This run uses the ASAP7 PDK with modified .lib files. The gates' delay, capacitance and power values were changed, so the results differ from those of the original ASAP7. The other PDK files (.lef, .gds, wire RC) are unchanged.

File: config.mk
export PLATFORM = asap7
export DESIGN_NAME = button_debouncer_flat
export DESIGN_NICKNAME = d
export VERILOG_FILES = /design/src/rtl/button_debouncer_if.sv /design/src/rtl/button_debouncer.sv /design/src/flat_wrapper.sv
export SDC_FILE = /design/constraint.sdc
export NUM_CORES = 1
export LEC_CHECK = 0
export ABC_AREA = 1
export BUFFER_PORTS_ARGS = -buffer_cell BUFx2_ASAP7_75t_R
export CORE_UTILIZATION = 25
export CORNER = TC
export CTS_CLUSTER_SIZE = 25
export DETAILED_ROUTE_END_ITERATION = 16
export GPL_TIMING_DRIVEN = 0
export HOLD_SLACK_MARGIN = 12.0
export SLEW_MARGIN = 15
export SYNTH_ARGS = -nofsm -noshare
export SYNTH_HDL_FRONTEND = slang
export SYNTH_SLANG_ARGS = --single-unit
export TC_NLDM_LIB_FILES = /design/modified/asap7sc7p5t_AO_RVT_TT_nldm_211120.lib /design/modified/asap7sc7p5t_INVBUF_RVT_TT_nldm_220122.lib /design/modified/asap7sc7p5t_OA_RVT_TT_nldm_211120.lib /design/modified/asap7sc7p5t_SIMPLE_RVT_TT_nldm_211120.lib /design/modified/asap7sc7p5t_SEQ_RVT_TT_nldm_220123.lib
File: constraint.sdc
# times in ps, capacitances in fF
create_clock -name clock -period 680 [get_ports clock]
set_input_delay 0 -clock clock [delete_from_list [all_inputs] [get_ports clock]]
set_output_delay 0 -clock clock [all_outputs]
set_load 2 [all_outputs]
File: src/rtl/button_debouncer_if.sv
// rtl/button_debouncer_if.sv - button input and conditioned outputs of the debouncer
interface button_debouncer_if;
  logic button_n;
  logic reset_s2_n;
  logic button_pressed;
  logic button_state;

  modport master (
    output button_n,
    input  reset_s2_n,
    input  button_pressed,
    input  button_state
  );

  modport slave (
    input  button_n,
    output reset_s2_n,
    output button_pressed,
    output button_state
  );
endinterface

File: src/rtl/button_debouncer.sv
// rtl/button_debouncer.sv - reset/button synchronizer, debounce FSM and one-cycle press pulse
// Optional auto-repeat pulses while held: define BUTTON_DEBOUNCER_AUTOREPEAT_EN
module button_debouncer #(
  parameter int DEBOUNCE_CYCLES      = 1_000_000,
  parameter int REPEAT_DELAY_CYCLES  = 25_000_000,
  parameter int REPEAT_PERIOD_CYCLES = 5_000_000
) (
  input  logic              clock,
  input  logic              reset_n,
  button_debouncer_if.slave btn
);

  localparam int CNT_W = $clog2(DEBOUNCE_CYCLES + 1);
  localparam logic [CNT_W-1:0] CNT_LAST = CNT_W'(DEBOUNCE_CYCLES - 1);
  localparam logic [CNT_W-1:0] CNT_ONE  = CNT_W'(1);

  typedef enum logic [1:0] {
    IDLE         = 2'd0,
    PRESS_WAIT   = 2'd1,
    PRESSED      = 2'd2,
    RELEASE_WAIT = 2'd3
  } state_t;

  state_t           state;
  logic [CNT_W-1:0] cnt;
  logic             rst_s1_n;
  logic             rst_s2_n;
  logic             btn_s1;
  logic             btn_s2;
  logic             pressed_q;
  logic             state_q;

`ifdef BUTTON_DEBOUNCER_AUTOREPEAT_EN
  localparam int REP_MAX = (REPEAT_DELAY_CYCLES > REPEAT_PERIOD_CYCLES) ?
                           REPEAT_DELAY_CYCLES : REPEAT_PERIOD_CYCLES;
  localparam int RPT_W = $clog2(REP_MAX + 1);

  logic [RPT_W-1:0] rep_cnt;
  logic             rep_first;
  logic [RPT_W-1:0] rep_target;

  // First repeat waits the long delay, later ones the shorter period.
  assign rep_target = rep_first ? RPT_W'(REPEAT_DELAY_CYCLES - 1)
                                : RPT_W'(REPEAT_PERIOD_CYCLES - 1);
`else
  localparam int unused_repeat_cfg = REPEAT_DELAY_CYCLES + REPEAT_PERIOD_CYCLES;
`endif

  // Reset asserts asynchronously, releases two edges after reset_n rises.
  always_ff @(posedge clock or negedge reset_n) begin
    if (!reset_n) begin
      rst_s1_n <= 1'b0;
      rst_s2_n <= 1'b0;
    end else begin
      rst_s1_n <= 1'b1;
      rst_s2_n <= rst_s1_n;
    end
  end

  always_ff @(posedge clock or negedge reset_n) begin
    if (!reset_n) begin
      btn_s1    <= 1'b1;
      btn_s2    <= 1'b1;
      state     <= IDLE;
      cnt       <= '0;
      pressed_q <= 1'b0;
      state_q   <= 1'b0;
`ifdef BUTTON_DEBOUNCER_AUTOREPEAT_EN
      rep_cnt   <= '0;
      rep_first <= 1'b1;
`endif
    end else if (!rst_s2_n) begin
      btn_s1    <= 1'b1;
      btn_s2    <= 1'b1;
      state     <= IDLE;
      cnt       <= '0;
      pressed_q <= 1'b0;
      state_q   <= 1'b0;
`ifdef BUTTON_DEBOUNCER_AUTOREPEAT_EN
      rep_cnt   <= '0;
      rep_first <= 1'b1;
`endif
    end else begin
      btn_s1    <= btn.button_n;
      btn_s2    <= btn_s1;
      pressed_q <= 1'b0;
      case (state)
        IDLE: begin
          if (!btn_s2) begin
            if (DEBOUNCE_CYCLES == 1) begin
              state     <= PRESSED;
              state_q   <= 1'b1;
              pressed_q <= 1'b1;
              cnt       <= '0;
`ifdef BUTTON_DEBOUNCER_AUTOREPEAT_EN
              rep_cnt   <= '0;
              rep_first <= 1'b1;
`endif
            end else begin
              state <= PRESS_WAIT;
              cnt   <= CNT_ONE;
            end
          end
        end
        PRESS_WAIT: begin
          if (btn_s2) begin
            state <= IDLE;
            cnt   <= '0;
          end else if (cnt == CNT_LAST) begin
            state     <= PRESSED;
            state_q   <= 1'b1;
            pressed_q <= 1'b1;
            cnt       <= '0;
`ifdef BUTTON_DEBOUNCER_AUTOREPEAT_EN
            rep_cnt   <= '0;
            rep_first <= 1'b1;
`endif
          end else begin
            cnt <= cnt + CNT_ONE;
          end
        end
        PRESSED: begin
          if (btn_s2) begin
            if (DEBOUNCE_CYCLES == 1) begin
              state   <= IDLE;
              state_q <= 1'b0;
              cnt     <= '0;
            end else begin
              state <= RELEASE_WAIT;
              cnt   <= CNT_ONE;
            end
`ifdef BUTTON_DEBOUNCER_AUTOREPEAT_EN
            rep_cnt <= '0;
          end else if (rep_cnt == rep_target) begin
            pressed_q <= 1'b1;
            rep_cnt   <= '0;
            rep_first <= 1'b0;
          end else begin
            rep_cnt <= rep_cnt + RPT_W'(1);
`endif
          end
        end
        RELEASE_WAIT: begin
          // A bounce back to low returns to PRESSED without a new pulse.
          if (!btn_s2) begin
            state <= PRESSED;
            cnt   <= '0;
          end else if (cnt == CNT_LAST) begin
            state   <= IDLE;
            state_q <= 1'b0;
            cnt     <= '0;
          end else begin
            cnt <= cnt + CNT_ONE;
          end
        end
        default: begin
          state <= IDLE;
          cnt   <= '0;
        end
      endcase
    end
  end

  assign btn.reset_s2_n     = rst_s2_n;
  assign btn.button_pressed = pressed_q;
  assign btn.button_state   = state_q;

endmodule

File: src/flat_wrapper.sv
// flat-port wrapper written by rule: the top's interface ports become plain ports
module button_debouncer_flat 
#(
  parameter int DEBOUNCE_CYCLES      = 1_000_000,
  parameter int REPEAT_DELAY_CYCLES  = 25_000_000,
  parameter int REPEAT_PERIOD_CYCLES = 5_000_000
)
  (clock, reset_n, btn_button_n, btn_reset_s2_n, btn_button_pressed, btn_button_state);
  button_debouncer_if btn_i ();
  input  logic clock;
  input  logic reset_n;
  input wire logic [$bits(btn_i.button_n)-1:0] btn_button_n;
  output wire logic [$bits(btn_i.reset_s2_n)-1:0] btn_reset_s2_n;
  output wire logic [$bits(btn_i.button_pressed)-1:0] btn_button_pressed;
  output wire logic [$bits(btn_i.button_state)-1:0] btn_button_state;
  assign btn_i.button_n = btn_button_n;
  assign btn_reset_s2_n = btn_i.reset_s2_n;
  assign btn_button_pressed = btn_i.button_pressed;
  assign btn_button_state = btn_i.button_state;
  button_debouncer #(.DEBOUNCE_CYCLES(DEBOUNCE_CYCLES), .REPEAT_DELAY_CYCLES(REPEAT_DELAY_CYCLES), .REPEAT_PERIOD_CYCLES(REPEAT_PERIOD_CYCLES)) u_core (.clock(clock), .reset_n(reset_n), .btn(btn_i));
endmodule
File: asap7_excerpts/config.mk
# Excerpt of asap7/config.mk
# The design's config.mk overrides what is set with ?=.
export DONT_USE_CELLS          = *x1p*_ASAP7* *xp*_ASAP7*
export DONT_USE_CELLS          += SDF* ICG*
export IO_PLACER_H             ?= M4
export IO_PLACER_V             ?= M5
export PLACE_DENSITY ?= 0.60
export MIN_ROUTING_LAYER       ?= M2
export MIN_CLK_ROUTING_LAYER   ?= M4
export MAX_ROUTING_LAYER       ?= M7
File: asap7_excerpts/tech.lef
# Excerpt of asap7/lef/asap7_tech_1x_201209.lef
LAYER M1
  TYPE ROUTING ;
  DIRECTION VERTICAL ;
  PITCH 0.036 ;
  WIDTH 0.018 ;
END M1
LAYER M2
  TYPE ROUTING ;
  DIRECTION HORIZONTAL ;
  WIDTH 0.018 ;
  PITCH 0.045 0.036 ;
END M2
LAYER M3
  TYPE ROUTING ;
  DIRECTION VERTICAL ;
  PITCH 0.036 ;
  WIDTH 0.018 ;
END M3
LAYER M4
  TYPE ROUTING ;
  DIRECTION HORIZONTAL ;
  PITCH 0.048 ;
  WIDTH 0.024 ;
END M4
LAYER M5
  TYPE ROUTING ;
  DIRECTION VERTICAL ;
  PITCH 0.048 ;
  WIDTH 0.024 ;
END M5
LAYER M6
  TYPE ROUTING ;
  DIRECTION HORIZONTAL ;
  PITCH 0.064 ;
  WIDTH 0.032 ;
END M6
LAYER M7
  TYPE ROUTING ;
  DIRECTION VERTICAL ;
  PITCH 0.064 ;
  WIDTH 0.032 ;
  TYPE ROUTING ;
  DIRECTION VERTICAL ;
END M7
# Excerpt of asap7/lef/asap7sc7p5t_28_R_1x_220121a.lef
SITE asap7sc7p5t
  CLASS CORE ;
  SIZE 0.054 BY 0.270 ;
END asap7sc7p5t
File: asap7_excerpts/setRC.tcl
# Excerpt of asap7/setRC.tcl
# Resistance in kohm and capacitance in fF, per um of wire. Final timing uses extracted values instead.
set_layer_rc -layer M2 -resistance 4.62311E-02 -capacitance 1.84542E-01
set_layer_rc -layer M3 -resistance 3.63251E-02 -capacitance 1.53955E-01
set_layer_rc -layer M4 -resistance 2.03083E-02 -capacitance 1.89434E-01
set_layer_rc -layer M5 -resistance 1.93005E-02 -capacitance 1.71593E-01
set_layer_rc -layer M6 -resistance 1.18619E-02 -capacitance 1.76146E-01
set_layer_rc -layer M7 -resistance 1.25311E-02 -capacitance 1.47030E-01
set_wire_rc -signal -resistance 3.23151E-02 -capacitance 1.73323E-01
set_wire_rc -clock -resistance 5.13971E-02 -capacitance 1.44549E-01
File: asap7_excerpts/modified/cells.lib
/* modified .lib (not the original values) */
/* Excerpt of the modified library that the flow read. It holds, for a selection of cell families,
   the type with the most total area after synthesis of the first run. It also covers part of the
   worst setup path after layout of the first run. Delay tables are given for some arcs of that
   path, cut to the rows and columns near its slews and loads. The other tables are samples, cut to
   their first index points. All files have the units and conditions of the first. Everything else
   is left out. */
/* /design/modified/asap7sc7p5t_AO_RVT_TT_nldm_211120.lib (modified) */
library (asap7sc7p5t_AO_RVT_TT_nldm_211120) {
  delay_model : table_lookup;
  capacitive_load_unit (1,ff);
  leakage_power_unit : "1pW";
  time_unit : "1ps";
  voltage_unit : "1V";
  input_threshold_pct_fall : 50;
  input_threshold_pct_rise : 50;
  nom_voltage : 0.7;
  output_threshold_pct_fall : 50;
  output_threshold_pct_rise : 50;
  slew_lower_threshold_pct_fall : 10;
  slew_lower_threshold_pct_rise : 10;
  slew_upper_threshold_pct_fall : 90;
  slew_upper_threshold_pct_rise : 90;
  lu_table_template (delay_template_7x7_x1) {
    variable_1 : input_net_transition;
    variable_2 : total_output_net_capacitance;
  }
  cell (AO21x1_ASAP7_75t_R) {
    area : 0.08748;
    leakage_power () {
      value : 116.48;
    }
    pin (Y) {
      direction : output;
      function : "(A1 * A2) + (B)";
      max_capacitance : 46.08;
    }
    pin (A1) {
      direction : input;
      capacitance : 0.544905;
    }
    pin (A2) {
      direction : input;
      capacitance : 0.55862;
    }
    pin (B) {
      direction : input;
      capacitance : 0.559322;
    }
  }
  cell (AOI21x1_ASAP7_75t_R) {
    area : 0.11664;
    pin (Y) {
      direction : output;
      function : "(!A1 * !B) + (!A2 * !B)";
      max_capacitance : 23.04;
      timing () {
        related_pin : "A2";
        timing_sense : negative_unate;
        timing_type : combinational;
        cell_rise (delay_template_7x7_x1) {
          index_1 ("20, 40, 80");
          index_2 ("11.52, 23.04");
          values ( \
            "66.3981, 118.925", \
            "72.7018, 125.447", \
            "85.441, 138.225" \
          );
        }
      }
    }
    pin (A1) {
      direction : input;
      capacitance : 1.09027;
    }
    pin (A2) {
      direction : input;
      capacitance : 0.944023;
    }
    pin (B) {
      direction : input;
      capacitance : 1.11168;
    }
  }
}
/* /design/modified/asap7sc7p5t_INVBUF_RVT_TT_nldm_220122.lib (modified) */
library (asap7sc7p5t_INVBUF_RVT_TT_nldm_211120) {
  lu_table_template (delay_template_7x7_x1) {
    variable_1 : input_net_transition;
    variable_2 : total_output_net_capacitance;
  }
  cell (BUFx2_ASAP7_75t_R) {
    area : 0.0729;
    leakage_power () {
      value : 167.804;
    }
    pin (Y) {
      direction : output;
      function : "A";
      max_capacitance : 92.16;
      timing () {
        related_pin : "A";
        timing_sense : positive_unate;
        timing_type : combinational;
        cell_rise (delay_template_7x7_x1) {
          index_1 ("5, 10");
          index_2 ("1.44, 2.88");
          values ( \
            "31.0218, 37.0954", \
            "34.2781, 40.2242" \
          );
        }
      }
    }
    pin (A) {
      direction : input;
      capacitance : 0.673192;
    }
  }
  cell (INVx1_ASAP7_75t_R) {
    area : 0.04374;
    leakage_power () {
      value : 78.7846;
    }
    pin (Y) {
      direction : output;
      function : "!A";
      max_capacitance : 46.08;
    }
    pin (A) {
      direction : input;
      capacitance : 0.669522;
    }
  }
  cell (INVx2_ASAP7_75t_R) {
    area : 0.05832;
    pin (Y) {
      direction : output;
      function : "!A";
      max_capacitance : 92.16;
      timing () {
        related_pin : "A";
        timing_sense : negative_unate;
        timing_type : combinational;
        cell_rise (delay_template_7x7_x1) {
          index_1 ("20, 40, 80");
          index_2 ("5.76, 11.52");
          values ( \
            "40.7298, 62.9413", \
            "54.51, 77.6164", \
            "74.6766, 105.583" \
          );
        }
      }
    }
    pin (A) {
      direction : input;
      capacitance : 1.28823;
    }
  }
}
/* /design/modified/asap7sc7p5t_OA_RVT_TT_nldm_211120.lib (modified) */
library (asap7sc7p5t_OA_RVT_TT_nldm_211120) {
  lu_table_template (delay_template_7x7_x1) {
    variable_1 : input_net_transition;
    variable_2 : total_output_net_capacitance;
  }
  cell (OAI21x1_ASAP7_75t_R) {
    area : 0.11664;
    leakage_power () {
      value : 155.494;
    }
    pin (Y) {
      direction : output;
      function : "(!A1 * !A2) + (!B)";
      max_capacitance : 46.08;
      timing () {
        related_pin : "A1";
        timing_sense : negative_unate;
        timing_type : combinational;
        cell_rise (delay_template_7x7_x1) {
          index_1 ("5, 10");
          index_2 ("0.72, 1.44");
          values ( \
            "10.7449, 13.7087", \
            "12.3225, 15.3161" \
          );
        }
      }
    }
    pin (A1) {
      direction : input;
      capacitance : 1.27926;
    }
    pin (A2) {
      direction : input;
      capacitance : 1.09537;
    }
    pin (B) {
      direction : input;
      capacitance : 1.43829;
    }
  }
}
/* /design/modified/asap7sc7p5t_SIMPLE_RVT_TT_nldm_211120.lib (modified) */
library (asap7sc7p5t_SIMPLE_RVT_TT_nldm_211120) {
  lu_table_template (delay_template_7x7_x1) {
    variable_1 : input_net_transition;
    variable_2 : total_output_net_capacitance;
  }
  power_lut_template (power_template_7x7_x1) {
    variable_1 : input_transition_time;
    variable_2 : total_output_net_capacitance;
  }
  cell (AND2x2_ASAP7_75t_R) {
    area : 0.08748;
    leakage_power () {
      value : 193.224;
    }
    pin (Y) {
      direction : output;
      function : "(A * B)";
      max_capacitance : 92.16;
      timing () {
        related_pin : "A";
        timing_sense : positive_unate;
        timing_type : combinational;
        cell_rise (delay_template_7x7_x1) {
          index_1 ("5, 10, 20");
          index_2 ("1.44, 2.88");
          values ( \
            "31.787, 37.6485", \
            "33.7684, 39.6122", \
            "37.5448, 43.3786" \
          );
        }
      }
    }
    pin (A) {
      direction : input;
      capacitance : 0.502659;
    }
    pin (B) {
      direction : input;
      capacitance : 0.547375;
    }
  }
  cell (NAND2x1_ASAP7_75t_R) {
    area : 0.08748;
    leakage_power () {
      value : 194.332;
    }
    pin (Y) {
      direction : output;
      function : "(!A) + (!B)";
      max_capacitance : 46.08;
      timing () {
        related_pin : "B";
        timing_sense : negative_unate;
        timing_type : combinational;
        cell_rise (delay_template_7x7_x1) {
          index_1 ("40, 80");
          index_2 ("0.72, 1.44");
          values ( \
            "18.8425, 23.863", \
            "25.6019, 32.5383" \
          );
        }
      }
      internal_power () {
        related_pin : "B";
        rise_power (power_template_7x7_x1) {
          index_1 ("5, 10");
          index_2 ("0.72, 1.44, 2.88");
          values ( \
            "0.242369, 0.25201, 0.259819", \
            "0.232834, 0.240388, 0.249125" \
          );
        }
      }
    }
    pin (A) {
      direction : input;
      capacitance : 1.11891;
    }
    pin (B) {
      direction : input;
      capacitance : 1.11907;
    }
  }
  cell (NOR2x1_ASAP7_75t_R) {
    area : 0.08748;
    leakage_power () {
      value : 90.2691;
    }
    pin (Y) {
      direction : output;
      function : "(!A * !B)";
      max_capacitance : 46.08;
      internal_power () {
        related_pin : "B";
        rise_power (power_template_7x7_x1) {
          index_1 ("5, 10, 20");
          index_2 ("0.72, 1.44");
          values ( \
            "0.264574, 0.269759", \
            "0.256186, 0.264164", \
            "0.250427, 0.254678" \
          );
        }
      }
    }
    pin (A) {
      direction : input;
      capacitance : 1.16158;
    }
    pin (B) {
      direction : input;
      capacitance : 1.17993;
    }
  }
  cell (NOR2x2_ASAP7_75t_R) {
    area : 0.1458;
    pin (Y) {
      direction : output;
      function : "(!A * !B)";
      max_capacitance : 92.16;
      timing () {
        related_pin : "B";
        timing_sense : negative_unate;
        timing_type : combinational;
        cell_fall (delay_template_7x7_x1) {
          index_1 ("80, 160");
          index_2 ("2.88, 5.76, 11.52, 23.04");
          values ( \
            "36.602, 49.3973, 68.4422, 97.9082", \
            "49.0725, 66.4915, 92.6738, 131.888" \
          );
        }
      }
    }
    pin (A) {
      direction : input;
      capacitance : 2.23972;
    }
    pin (B) {
      direction : input;
      capacitance : 2.37896;
    }
  }
  cell (OR2x2_ASAP7_75t_R) {
    area : 0.08748;
    leakage_power () {
      value : 144.179;
    }
    pin (Y) {
      direction : output;
      function : "(A) + (B)";
      max_capacitance : 92.16;
      timing () {
        related_pin : "A";
        timing_sense : positive_unate;
        timing_type : combinational;
        cell_rise (delay_template_7x7_x1) {
          index_1 ("5, 10");
          index_2 ("1.44, 2.88, 5.76");
          values ( \
            "28.5959, 33.8101, 43.1377", \
            "31.3225, 36.5613, 45.8933" \
          );
        }
      }
    }
    pin (A) {
      direction : input;
      capacitance : 0.749941;
    }
    pin (B) {
      direction : input;
      capacitance : 0.770731;
    }
  }
  cell (TIEHIx1_ASAP7_75t_R) {
    area : 0.04374;
    leakage_power () {
      value : 1.42924;
    }
    pin (H) {
      direction : output;
      function : "1";
    }
  }
  cell (XOR2x2_ASAP7_75t_R) {
    area : 0.16038;
    leakage_power () {
      value : 397.23;
    }
    pin (Y) {
      direction : output;
      function : "(A * !B) + (!A * B)";
      max_capacitance : 92.16;
      timing () {
        related_pin : "A";
        timing_sense : positive_unate;
        timing_type : combinational;
        when : "!B";
        cell_rise (delay_template_7x7_x1) {
          index_1 ("5, 10, 20");
          index_2 ("1.44, 2.88");
          values ( \
            "29.3406, 34.3166", \
            "30.8771, 35.8497", \
            "33.7261, 38.6755" \
          );
        }
      }
    }
    pin (A) {
      direction : input;
      capacitance : 1.00371;
    }
    pin (B) {
      direction : input;
      capacitance : 1.05951;
    }
  }
}
/* /design/modified/asap7sc7p5t_SEQ_RVT_TT_nldm_220123.lib (modified) */
library (asap7sc7p5t_SEQ_RVT_TT_nldm_220123) {
  lu_table_template (delay_template_7x7) {
    variable_1 : input_net_transition;
    variable_2 : total_output_net_capacitance;
  }
  power_lut_template (passive_power_template_7x1) {
    variable_1 : input_transition_time;
  }
  cell (DFFASRHQNx1_ASAP7_75t_R) {
    area : 0.37908;
    leakage_power () {
      value : 326.067;
    }
    pin (QN) {
      direction : output;
      function : "IQN";
      max_capacitance : 46.08;
      timing () {
        related_pin : "CLK";
        timing_sense : non_unate;
        timing_type : rising_edge;
        cell_fall (delay_template_7x7) {
          index_1 ("40, 80, 160");
          index_2 ("2.88, 5.76");
          values ( \
            "117.741, 138.028", \
            "130.154, 150.447", \
            "147.081, 167.374" \
          );
        }
      }
    }
    pin (CLK) {
      direction : input;
      capacitance : 0.45827;
      internal_power () {
        when : "(!D * !RESETN * !SETN * !QN)";
        rise_power (passive_power_template_7x1) {
          index_1 ("5, 10");
          values ( \
            "0.357799, 0.353905" \
          );
        }
      }
    }
    pin (D) {
      direction : input;
      capacitance : 0.556062;
    }
    pin (RESETN) {
      direction : input;
      capacitance : 0.732392;
    }
    pin (SETN) {
      direction : input;
      capacitance : 1.06866;
    }
    ff (IQN,IQNN) {
      clear : "!SETN";
      clocked_on : "CLK";
      next_state : "!D";
      preset : "!RESETN";
    }
  }
}
The following results are with the modified .lib, not the original.
# == Use of the excerpt's cells after synthesis of the first run ==
# synth_cells_by_type
cell_type,count,total_area_um2
DFFASRHQNx1,28,10.614
NOR2x1,33,2.887
NAND2x1,24,2.100
OAI21x1,11,1.283
XOR2x2,8,1.283
INVx1,22,0.962
AO21x1,8,0.700
AND2x2,6,0.525
AOI21x1,3,0.350
INVx2,5,0.292
NOR2x2,2,0.292
OR2x2,2,0.175
BUFx2,2,0.146
TIEHIx1,1,0.044
types not in the excerpt (17),48,6.342
total,203,27.994

# == Cell delays on the worst setup path of the routed design of the first run ==
# Extracted parasitics: loads include the wires, and delays are computed at the effective capacitance, not at the whole load.
# layout_launch
path_type,flip-flop to flip-flop
launch_clock_arrival_ps,102.7
# layout_arcs
cell_type,arc,edges,wire_delay_in_ps,input_transition_ps,output_load_fF,cell_delay_ps,out_arrival_ps
DFFASRHQNx1,CLK to QN,rise to fall,0.0,89.6,3.71,137.9,240.7
INVx2,A to Y,fall to rise,0.2,67.5,6.80,73.2,314.1
NOR3x1,C to Y,rise to fall,0.6,89.7,1.22,49.8,364.5
NAND2x1,B to Y,fall to rise,0.1,47.6,1.27,24.2,388.8
NOR2x1,A to Y,rise to fall,0.2,25.9,2.12,28.6,417.5
AOI21x1,A2 to Y,fall to rise,0.3,32.0,13.53,78.6,496.5
NOR2x2,B to Y,rise to fall,1.8,150.7,7.66,72.5,570.8
NOR2x1,B to Y,fall to rise,0.7,84.7,0.68,27.8,599.3
# layout_capture
t_arrival_ps,599.3
required_ps,754.8
setup_slack_ps,155.5

The following results are with the modified .lib, not the original.
==> run_results.csv, run 1 <==
group,metric,value,unit
global_route,grt_pass1_wl,796,µm
critical_path,cp-start-kind,"flop",
pwr,cellLeakagePower,0.0286,µW
timing,skew,9.84,ps
floorplanning,start_util,25.9,%
timing,slew_headroom,29.6,%
logic_synthesis,yosys.area.top_type_share,37.9,%
critical_path,r2r_start,"u_core.cnt[10]$_DFFE_PN0P_",
critical_path,reg2reg_depth,7,
global_route,first_global_vias,1661,
global_route,grtUsageTotal,3.78,%
timing,min_period,525,ps
drt,viasPerCell,5.41,
critical_path,crit_path_max_fanout,10,
status,status,"finished, final reports clean",
drt,route.m4.wl,18,µm
drt,drtAntennaViolNets,0,
floorplanning,rows,38,
logic_synthesis,ys_ff_latch,28,
finish,syn_to_final_growth,16.7,%
critical_path,critPathCaptureType,"flop",
logic_synthesis,synthDistinctLibCells,31,
clocking,clkSinkCount,28,
logic_synthesis,yosys_warnings,1,
clocking,cts_max_level,1,
floorplanning,die_area,158,µm²
finish,drive_above_1_share,23.8,%
timing,rsz0062_at_grt,"false",
finish,fin_nets,252,
timing,finalSetupTns,0,ps
critical_path,crit_path_end,"u_core.cnt[8]$_DFFE_PN0P_",
placement,finalWeightedCongestion,0.559,
finish,instances_no_fill,324,
clocking,root_buffer,"BUFx2",
drt,drtIter0Drc,15,
global_route,grt_overflow,0,
pwr,pwr_density_cell,2440,nW/µm²
critical_path,rrSetupSlack,155,ps
timing,max_freq,1910,MHz
finish,fillCellCount,486,
logic_synthesis,ys_seq_area_share,37.9,%
clocking,clk_pin_slew,90,ps
drt,wl_m3,237,µm
placement,placedCellCount,312,
timing,hold_viol_final,0,
floorplanning,die_h,12.6,µm
timing,tightest_slew,225,ps
logic_synthesis,syn_avg_cell_area,0.138,µm²
timing,setup_violations,0,
drt,wirelength,467,µm
clocking,cts_setup_buffers,0,
timing,setup_ws,155,ps
drt,wl_m2,207,µm
floorplanning,core,108,µm²
pwr,irDropWorstVdd,0.00122,V
critical_path,startpoint,"u_core.cnt[10]$_DFFE_PN0P_",
finish,n_antenna_cell,0,
logic_synthesis,synth_cells,203,
critical_path,rr_endpoint,"u_core.cnt[8]$_DFFE_PN0P_",
hold_path,hp-class,"input port to asynchronous set/reset pin",
global_route,grt_max_degree,29,
placement,place_ws,177,ps
drt,drc,0,
drt,dr.pass1.iters,3,
timing,fin_crit_sh,77.1,%
floorplanning,ioPinCount,6,
flow_run,drv_cap,0,
logic_synthesis,synth.area.top_cells,"DFFASRHQNx1, NOR2x1, NAND2x1",
drt,vias,1753,
clocking,ctsResizeCount,0,
placement,dp_hpwl,345,µm
placement,portBuffers,5,
clocking,cts_tree,"built",
clocking,clock_path_buffers,2,
logic_synthesis,synth_area,28.0,µm²
critical_path,worstSetupPathType,"flop to flop",
timing,slew_violations,0,
clocking,clk_latency,103,ps
floorplanning,die_w,12.6,µm
logic_synthesis,yosys.area.top_type,"DFFASRHQNx1",
clocking,hold_buffers,7,
critical_path,required,755,ps
placement,post_dp_cell_area,31.8,µm²
drt,wl_per_cell,1.44,µm
finish,fin_area,32.7,µm²
clocking,cts_buffers,3,
critical_path,cp_data_arrival_time,599,ps
-- synthesized netlist by cell type, drive strengths merged --
cell type  number
OR3             1
AND3            3
OAI21          11
OA21            6
DFFASRHQN      28
AND2            6
INV            28
NOR3            3
AND4            4
OA211           2
XNOR2           2
AOI21           3
AO21            9
AO31            1
OR2             2
BUF             4
XOR2            8
TIEHI           1
NAND2          26
OR4             1
NAND3          11
NOR2           35
OAI22           7
AO22            1
-- routing by layer --
metal	GRT usage (%)	part of all wire [%]
M7	0	0
M3	7.52	51
M5	0.611	0.64
M2	9.11	44
M4	1.11	3.9
M6	0	0
-- layout by cell type, fill, tap and decap left out, types with 2 or more instances in the layout --
| cell | Yosys | final |
|---|---|---|
| NAND3x1 | 11 | 11 |
| OA211x2 | 2 | 2 |
| NAND2x2 | 2 | 2 |
| AO21x1 | 8 | 8 |
| AND4x1 | 4 | 4 |
| OA21x2 | 6 | 6 |
| XOR2x2 | 8 | 8 |
| INVx2 | 5 | 5 |
| TIEHIx1 | 1 | 29 |
| OAI22x1 | 7 | 7 |
| NAND2x1 | 24 | 24 |
| AOI21x1 | 3 | 3 |
| NOR2x2 | 2 | 2 |
| INVx1 | 22 | 22 |
| XNOR2x2 | 2 | 2 |
| NOR3x1 | 3 | 3 |
| OR2x2 | 2 | 2 |
| DFFASRHQNx1 | 28 | 28 |
| NOR2x1 | 33 | 33 |
| BUFx2 | 2 | 18 |
| AND3x1 | 3 | 3 |
| AND2x2 | 6 | 6 |
| OAI21x1 | 11 | 11 |
-- worst max-delay path, cell delays in order (launching register included) --
cell	delay, ps
DFFASRHQNx1	138
INVx2	73
NOR3x1	50
NAND2x1	24
NOR2x1	29
AOI21x1	79
NOR2x2	73
NOR2x1	28
-- state kept, by name, indices dropped and copies added (netlist names) --
signal                     cells
u_core.cnt                    20
u_core.btn.button_state        1
u_core.state                   2
u_core.btn_s2                  1
u_core.btn_s1                  1
u_core.rst_s1_n                1
u_core.btn.button_pressed      1
u_core.btn.reset_s2_n          1
-- area by class of cell --
cell class                      instances  area, µm²  share of cell area, %
Clock inverter                          1     0.0729                  0.223
Timing Repair Buffer                   13      0.948                   2.90
Clock buffer                            3      0.219                  0.669
Tie cell                               29       1.27                   3.88
Multi-Input combinational cell        142       15.6                   47.9
Buffer                                  4      0.350                   1.07
Sequential cell                        28       10.6                   32.5
Inverter                               28       1.34                   4.11
Tap cell                               76       2.22                   6.78
-- kinds of logic (layout without fill, tap and decap cells) --
kind of cell | after synthesis | in the layout | synth area share (%)
AND/OR/NAND/NOR | 92 | 92 | 33.5
AO/OA/AOI/OAI | 40 | 40 | 16.7
buffers and inverters | 32 | 49 | 6.04
flip-flops | 28 | 28 | 37.9
XOR/XNOR | 10 | 10 | 5.73
other | 1 | 29 | 0.156
-- power breakdown --
group,switching [µW],internal [µW]
clock network,15.6,6.73
logic,9.99,4.99
registers,1.34,41.2
-- worst min path at each step --
stage | start | endpoint | slack [ps] | depth (start not counted)
2_1_floorplan | reset_n | u_core.btn_s1$_DFF_PN1_ | -40 | 0
5_1_grt | btn_button_n | u_core.btn_s1$_DFF_PN1_ | 46 | 6
4_1_cts | btn_button_n | u_core.btn_s1$_DFF_PN1_ | 13 | 5
6_report | reset_n | u_core.cnt[15]$_DFFE_PN0P_ | 43 | 5
3_3_place_gp | reset_n | u_core.cnt[15]$_DFFE_PN0P_ | 45 | 1
3_5_place_dp | reset_n | u_core.cnt[15]$_DFFE_PN0P_ | 46 | 1
-- stage by stage --
step	util (%)	total power, µW	hold WS, ps
floorplan	-	55.3	-40.3
global placement	29.4	58.1	45.3
detailed placement	29.4	58.2	45.7
CTS	30.2	81.1	13.4
global route	30.2	83.7	45.9
finish	30.2	79.9	43.1
(Power assumes the default switching activity.)
==> run 2, diff against run 1 <==
==> constraint.sdc (replaced) <==
# times in ps, capacitances in fF
create_clock -name clock -period 465 [get_ports clock]
set_input_delay 0 -clock clock [delete_from_list [all_inputs] [get_ports clock]]
set_output_delay 0 -clock clock [all_outputs]
set_load 2 [all_outputs]
The following results are with the modified .lib, not the original.
==> run 2 against run 1 <==
  * Utilization grew 1.4 points
  * Critical path depth grew 1
  * First-iteration DRC count grew 73%
==> run_results.csv, run 2 (same netlist as run 1, synthesis figures left out) <==
group,metric,value,unit
finish,top_regs,"u_core.cnt (20), u_core.state (2)",
clocking,root_buffer,"BUFx2",
flow_run,drv_cap,0,
timing,slew_headroom,29.1,%
finish,final_common_cell,"NOR2x1",
drt,viasPerCell,5.51,
drt,wl_per_cell,1.43,µm
timing,slew_violations,0,
timing,min_period,461,ps
clocking,cts_max_level,1,
finish,n_antenna_cell,0,
placement,dp_hpwl,345,µm
status,status,"finished, final reports clean",
pwr,pwr_density_cell,3480,nW/µm²
timing,tightest_slew,227,ps
finish,multiInputGateArea,15.8,µm²
critical_path,startpoint,"u_core.state[0]$_DFFE_PN0P_",
critical_path,crit_path_max_fanout,9,
floorplanning,ioPinCount,6,
critical_path,rr_endpoint,"u_core.cnt[16]$_DFFE_PN0P_",
clocking,clk_pin_slew,91,ps
placement,placedCellCount,312,
clocking,cts_buffers,3,
global_route,first_global_vias,1694,
timing,rsz0062_at_grt,"true",
critical_path,path_cells,"INVx1, NOR2x1, NAND2x2, NAND2x1, INVx1, NAND3x1, OA21x2, NOR2x1",
critical_path,required,544,ps
finish,fin_nets,266,
finish,largest_reg_flops,20,
critical_path,critPathTopFamily,"simple AND/OR/NAND/NOR gates",
timing,finalSetupTns,0,ps
global_route,grtUsageTotal,3.86,%
timing,hold_viol_final,0,
floorplanning,die_area,158,µm²
pwr,internal_power,78.7,µW
clocking,clk_latency,104,ps
critical_path,worstSetupPathType,"flop to flop",
finish,layout_common_cells,"NOR2x1, TIEHIx1, DFFASRHQNx1",
critical_path,cp_data_arrival_time,540,ps
timing,setup_violations,0,
drt,wirelength,485,µm
hold_path,hp-class,"input port to asynchronous set/reset pin",
pwr,swShare,33.9,%
drt,drtAntennaViolNets,0,
finish,final-seq-area,10.6,µm²
drt,drtIter0Drc,26,
floorplanning,core,108,µm²
drt,drc,0,
pwr,power_switching,40.3,µW
pwr,seqPwrFrac,51.9,%
critical_path,critPathBufInv,2,
finish,instances_no_fill,338,
critical_path,critPathCaptureType,"flop",
global_route,grt_pass1_wl,812,µm
timing,skew,10.4,ps
pwr,cellLeakagePower,0.0326,µW
critical_path,reg2reg_depth,8,
critical_path,worst-path-stages,8,
finish,drive_above_1_share,28.2,%
clocking,cts_tree,"built",
drt,dr.pass1.iters,3,
finish,utilization,31.6,%
floorplanning,start_util,25.9,%
floorplanning,die_h,12.6,µm
floorplanning,die_w,12.6,µm
global_route,grt_overflow,0,
clocking,clock_path_buffers,2,
finish,largest-register,"u_core.cnt",
critical_path,cp_slowest_cell,"DFFASRHQNx1",
pwr,pwr-share-clk,27.6,%
drt,vias,1862,
floorplanning,rows,38,
pwr,irDropWorstVdd,0.00179,V
pwr,comb_power_share,20.4,%
drt,wl_m2,214,µm
placement,finalWeightedCongestion,0.559,
timing,max_freq,2170,MHz
clocking,clkSinkCount,28,
drt,route.m4.wl,20,µm
finish,syn_to_final_growth,22.0,%
critical_path,slowest_delay,123,ps
critical_path,rrSetupSlack,4,ps
critical_path,cp-start-kind,"flop",
drt,wl_m3,247,µm
global_route,grt_max_degree,29,
finish,fillCellCount,493,
timing,fin_crit_sh,99.2,%
critical_path,crit_path_end,"u_core.cnt[16]$_DFFE_PN0P_",
critical_path,r2r_start,"u_core.state[0]$_DFFE_PN0P_",
placement,portBuffers,5,
## run 2: what timing repair did
| item | in CTS | in global routing |
|---|---|---|
| pin swaps | 2 | 7 |
| setup buffers | 9 | 6 |
| resized for setup | 3 | 3 |
| hold buffers | 7 | 1 |
| endpoints found under the setup margin | 12 | 12 |
| endpoints found under the hold margin | 29 | 1 |
## run 2: stage by stage
stage / power [µW] / instance area (µm²) / hold WS, ps / setup WS (ps)
floorplan: 80.9 / 29.2 / -40.3 / 11.9
detailed placement: 85.1 / 31.8 / 45.7 / -38.2
global placement: 85.0 / 31.8 / 45.3 / -36.8
finish: 119 / 34.2 / 42.3 / 3.80
global route: 124 / 34.2 / 45.9 / -16.6
CTS: 121 / 33.6 / 13.4 / 1.36
## run 2: worst min-delay path, cell delays in order
cell and delay [ps]:
BUFx2 24, BUFx2 32, BUFx2 32, BUFx2 33
BUFx2 112
## run 2: area by class of cell
type	count	area share, %
Timing Repair Buffer	28	6.79
Tap cell	76	6.49
Tie cell	29	3.71
Clock buffer	3	0.640
Sequential cell	28	31.1
Inverter	28	4.10
Buffer	3	0.811
Multi-Input combinational cell	142	46.2
Clock inverter	1	0.213
## run 2: power groups by stage
stage | Combinational, µW | Clock (µW) | Sequential, µW
final | 24.3 | 32.9 | 61.8
after global routing | 25.8 | 36.4 | 62.2
after CTS | 24.3 | 34.3 | 61.9
after detailed placement | 20.8 | 0 | 64.3
after global placement | 20.7 | 0 | 64.3
after floorplan | 16.8 | 0 | 64.1
## run 2: per-layer routing
layer | up-vias | track usage, % | part of all wire (%)
M7 | - | 0 | 0
M6 | 0 | 0 | 0
M5 | 0 | 0.611 | 0.62
M4 | 5 | 1.11 | 4.1
M3 | 44 | 7.61 | 51
M2 | 1071 | 9.45 | 44
M1 | 742 | - | -
## run 2: how the worst min path moves through the flow
stage / to / slack (ps) / cells after the start
after global routing: u_core.btn_s1$_DFF_PN1_ / 46 / 6
final: u_core.cnt[17]$_DFFE_PN0P_ / 42 / 5
after global placement: u_core.cnt[15]$_DFFE_PN0P_ / 45 / 1
after CTS: u_core.btn_s1$_DFF_PN1_ / 13 / 5
after floorplan: u_core.btn_s1$_DFF_PN1_ / -40 / 0
after detailed placement: u_core.cnt[15]$_DFFE_PN0P_ / 46 / 1
==> run 3, diff against run 2 <==
--- a/config.mk
+++ b/config.mk
@@ -13,6 +13,7 @@
 export DETAILED_ROUTE_END_ITERATION = 16
 export GPL_TIMING_DRIVEN = 0
 export HOLD_SLACK_MARGIN = 12.0
+export REMOVE_ABC_BUFFERS = 1
 export SLEW_MARGIN = 15
 export SYNTH_ARGS = -nofsm -noshare
 export SYNTH_HDL_FRONTEND = slang
The following results are with the modified .lib, not the original.
==> run 3 against run 2 <==
  * Cell area grew 3.3%
  * Cell count grew 2.4%
  * Wire length grew 5.8%
  * Global-route usage grew 0.19 points
  * Combinational power grew 13%
  * Sequential share of layout area shrank 1.0 points
  * Worst hold slack lost 28 ps
  * Via count grew 1.6%
  * Clock skew grew 0.78 ps
  * Fmax shrank 0.46%
==> run_results.csv, run 3 (same netlist as run 1, synthesis figures left out) <==
group,metric,value,unit
status,status,"finished, final reports clean",
clocking,clkSinkCount,28,
finish,largest_reg_flops,20,
global_route,grt_overflow,0,
critical_path,cp_data_arrival_time,539,ps
floorplanning,ioPinCount,6,
clocking,clock_path_buffers,2,
clocking,clk_latency,103,ps
global_route,grt.m4_usage,0.986,%
pwr,swShare,31.7,%
global_route,grt_util_m2,9.83,%
critical_path,cp-start-kind,"flop",
timing,max_freq,2160,MHz
clocking,root_buffer,"BUFx2",
clocking,cts_tree,"built",
hold_path,hp-class,"input port to asynchronous set/reset pin",
drt,wl_per_cell,1.48,µm
floorplanning,rows,38,
timing,rsz0062_at_grt,"true",
timing,setup_ws,1.65,ps
drt,viasPerCell,5.47,
global_route,grtUsageTotal,4.06,%
pwr,pwr-share-clk,28.4,%
timing,setup_violations,0,
placement,portBuffers,5,
finish,final_common_cell,"NOR2x1",
finish,drive_above_1_share,31.5,%
drt,wirelength,513,µm
flow_run,drv_cap,0,
finish,utilization,32.7,%
drt,vias,1891,
critical_path,crit_path_max_fanout,7,
global_route,grt.busiest_layer,"M2",
placement,dp_hpwl,338,µm
finish,layout_common_cells,"NOR2x1, TIEHIx1, DFFASRHQNx1",
timing,slew_violations,0,
drt,drtIter0Drc,27,
timing,fin_crit_sh,99.6,%
clocking,clk_pin_slew,85,ps
timing,skew,11.2,ps
floorplanning,start_util,25.9,%
timing,slew_headroom,28.3,%
pwr,power_switching,39.4,µW
global_route,first_global_vias,1751,
critical_path,critPathCaptureType,"flop",
drt,drc,0,
finish,largest-register,"u_core.cnt",
placement,place_ws,-91.3,ps
critical_path,required,541,ps
floorplanning,core,108,µm²
critical_path,worstSetupPathType,"flop to flop",
finish,fin_nets,274,
global_route,grt_pass1_wl,850,µm
pwr,seqPwrFrac,49.6,%
finish,top_regs,"u_core.cnt (20), u_core.state (2)",
timing,finalSetupTns,0,ps
pwr,irDropWorstVdd,0.00175,V
timing,hold_viol_final,0,
pwr,comb_power_share,22.0,%
timing,tightest_slew,230,ps
timing,min_period,463,ps
floorplanning,die_h,12.6,µm
global_route,m3_usage,8.18,%
clocking,cts_buffers,3,
global_route,grt_max_degree,29,
placement,finalWeightedCongestion,0.531,
pwr,internal_power,85.1,µW
finish,n_antenna_cell,0,
drt,dr.pass1.iters,3,
floorplanning,die_w,12.6,µm
floorplanning,die_area,158,µm²
clocking,cts_max_level,1,
finish,syn_to_final_growth,26.1,%
timing,holdWs,14.4,ps
pwr,pwr_density_cell,3530,nW/µm²
drt,drtAntennaViolNets,0,
pwr,cellLeakagePower,0.0359,µW
run 3: power by group through the flow:
stage / clock [µW] / combinational, µW / sequential, µW
floorplan: 0 / 15.8 / 64.4
global placement: 0 / 19.6 / 64.7
detailed placement: 0 / 19.8 / 64.7
CTS: 37.3 / 26.5 / 61.9
global route: 39.4 / 29.0 / 62.2
finish: 35.3 / 27.4 / 61.8
run 3: metal layers:
metal	share of wire [%]	wire, µm	vias up
M1	-	-	759
M2	43	221	1065
M3	51	260	60
M4	5.3	27	7
M5	0.78	4	0
M6	0	0	0
M7	0	0	-
run 3: timing repair:
item,4_1_cts,5_1_grt
hold endpoints to repair,29,0
endpoints found under the setup margin,13,14
resized for setup,5,5
pin swaps,5,4
setup buffers,11,17
hold buffers,6,0
run 3: path summary, 6_finish.rpt:
path,start,endpoint,slack (ps),cells after the start
min in group clock,btn_button_n,u_core.btn_s1$_DFF_PN1_,23,5
max in group asynchronous,reset_n,u_core.btn_s1$_DFF_PN1_,321,4
hold / removal,reset_n,u_core.cnt[6]$_DFFE_PN0P_,14,4
hold reg to reg,u_core.btn_s1$_DFF_PN1_,u_core.btn_s2$_DFF_PN1_,73,1
setup reg to reg,u_core.state[1]$_DFFE_PN0P_,u_core.cnt[16]$_DFFE_PN0P_,2,8
setup / recovery,u_core.state[1]$_DFFE_PN0P_,u_core.cnt[16]$_DFFE_PN0P_,2,8
run 3: critical path, stage by stage, from the launching register on:
cell         delay, ps
DFFASRHQNx1        137
BUFx3               64
XOR2x2              52
NAND2x2             25
BUFx6f              58
AND2x2              42
NAND3x1             21
OAI21x1             17
NOR2x1              19
run 3: per-stage QoR:
step                      std cells  instance area, µm²  total power (µW)
after global routing            346                35.3               131
after floorplan                 227                28.9              80.1
after global placement          308                31.4              84.3
after CTS                       329                33.5               126
final                           346                35.3               125
after detailed placement        308                31.4              84.5
run 3: cell type report:
class                      instances  area [µm²]
fill                             520        72.7
multi-input combinational        142        15.8
sequential                        28        10.6
timing repair buffer              39        3.60
tap                               76        2.22
inverter                          28        1.43
tie                               29        1.27
clock buffer                       4       0.335
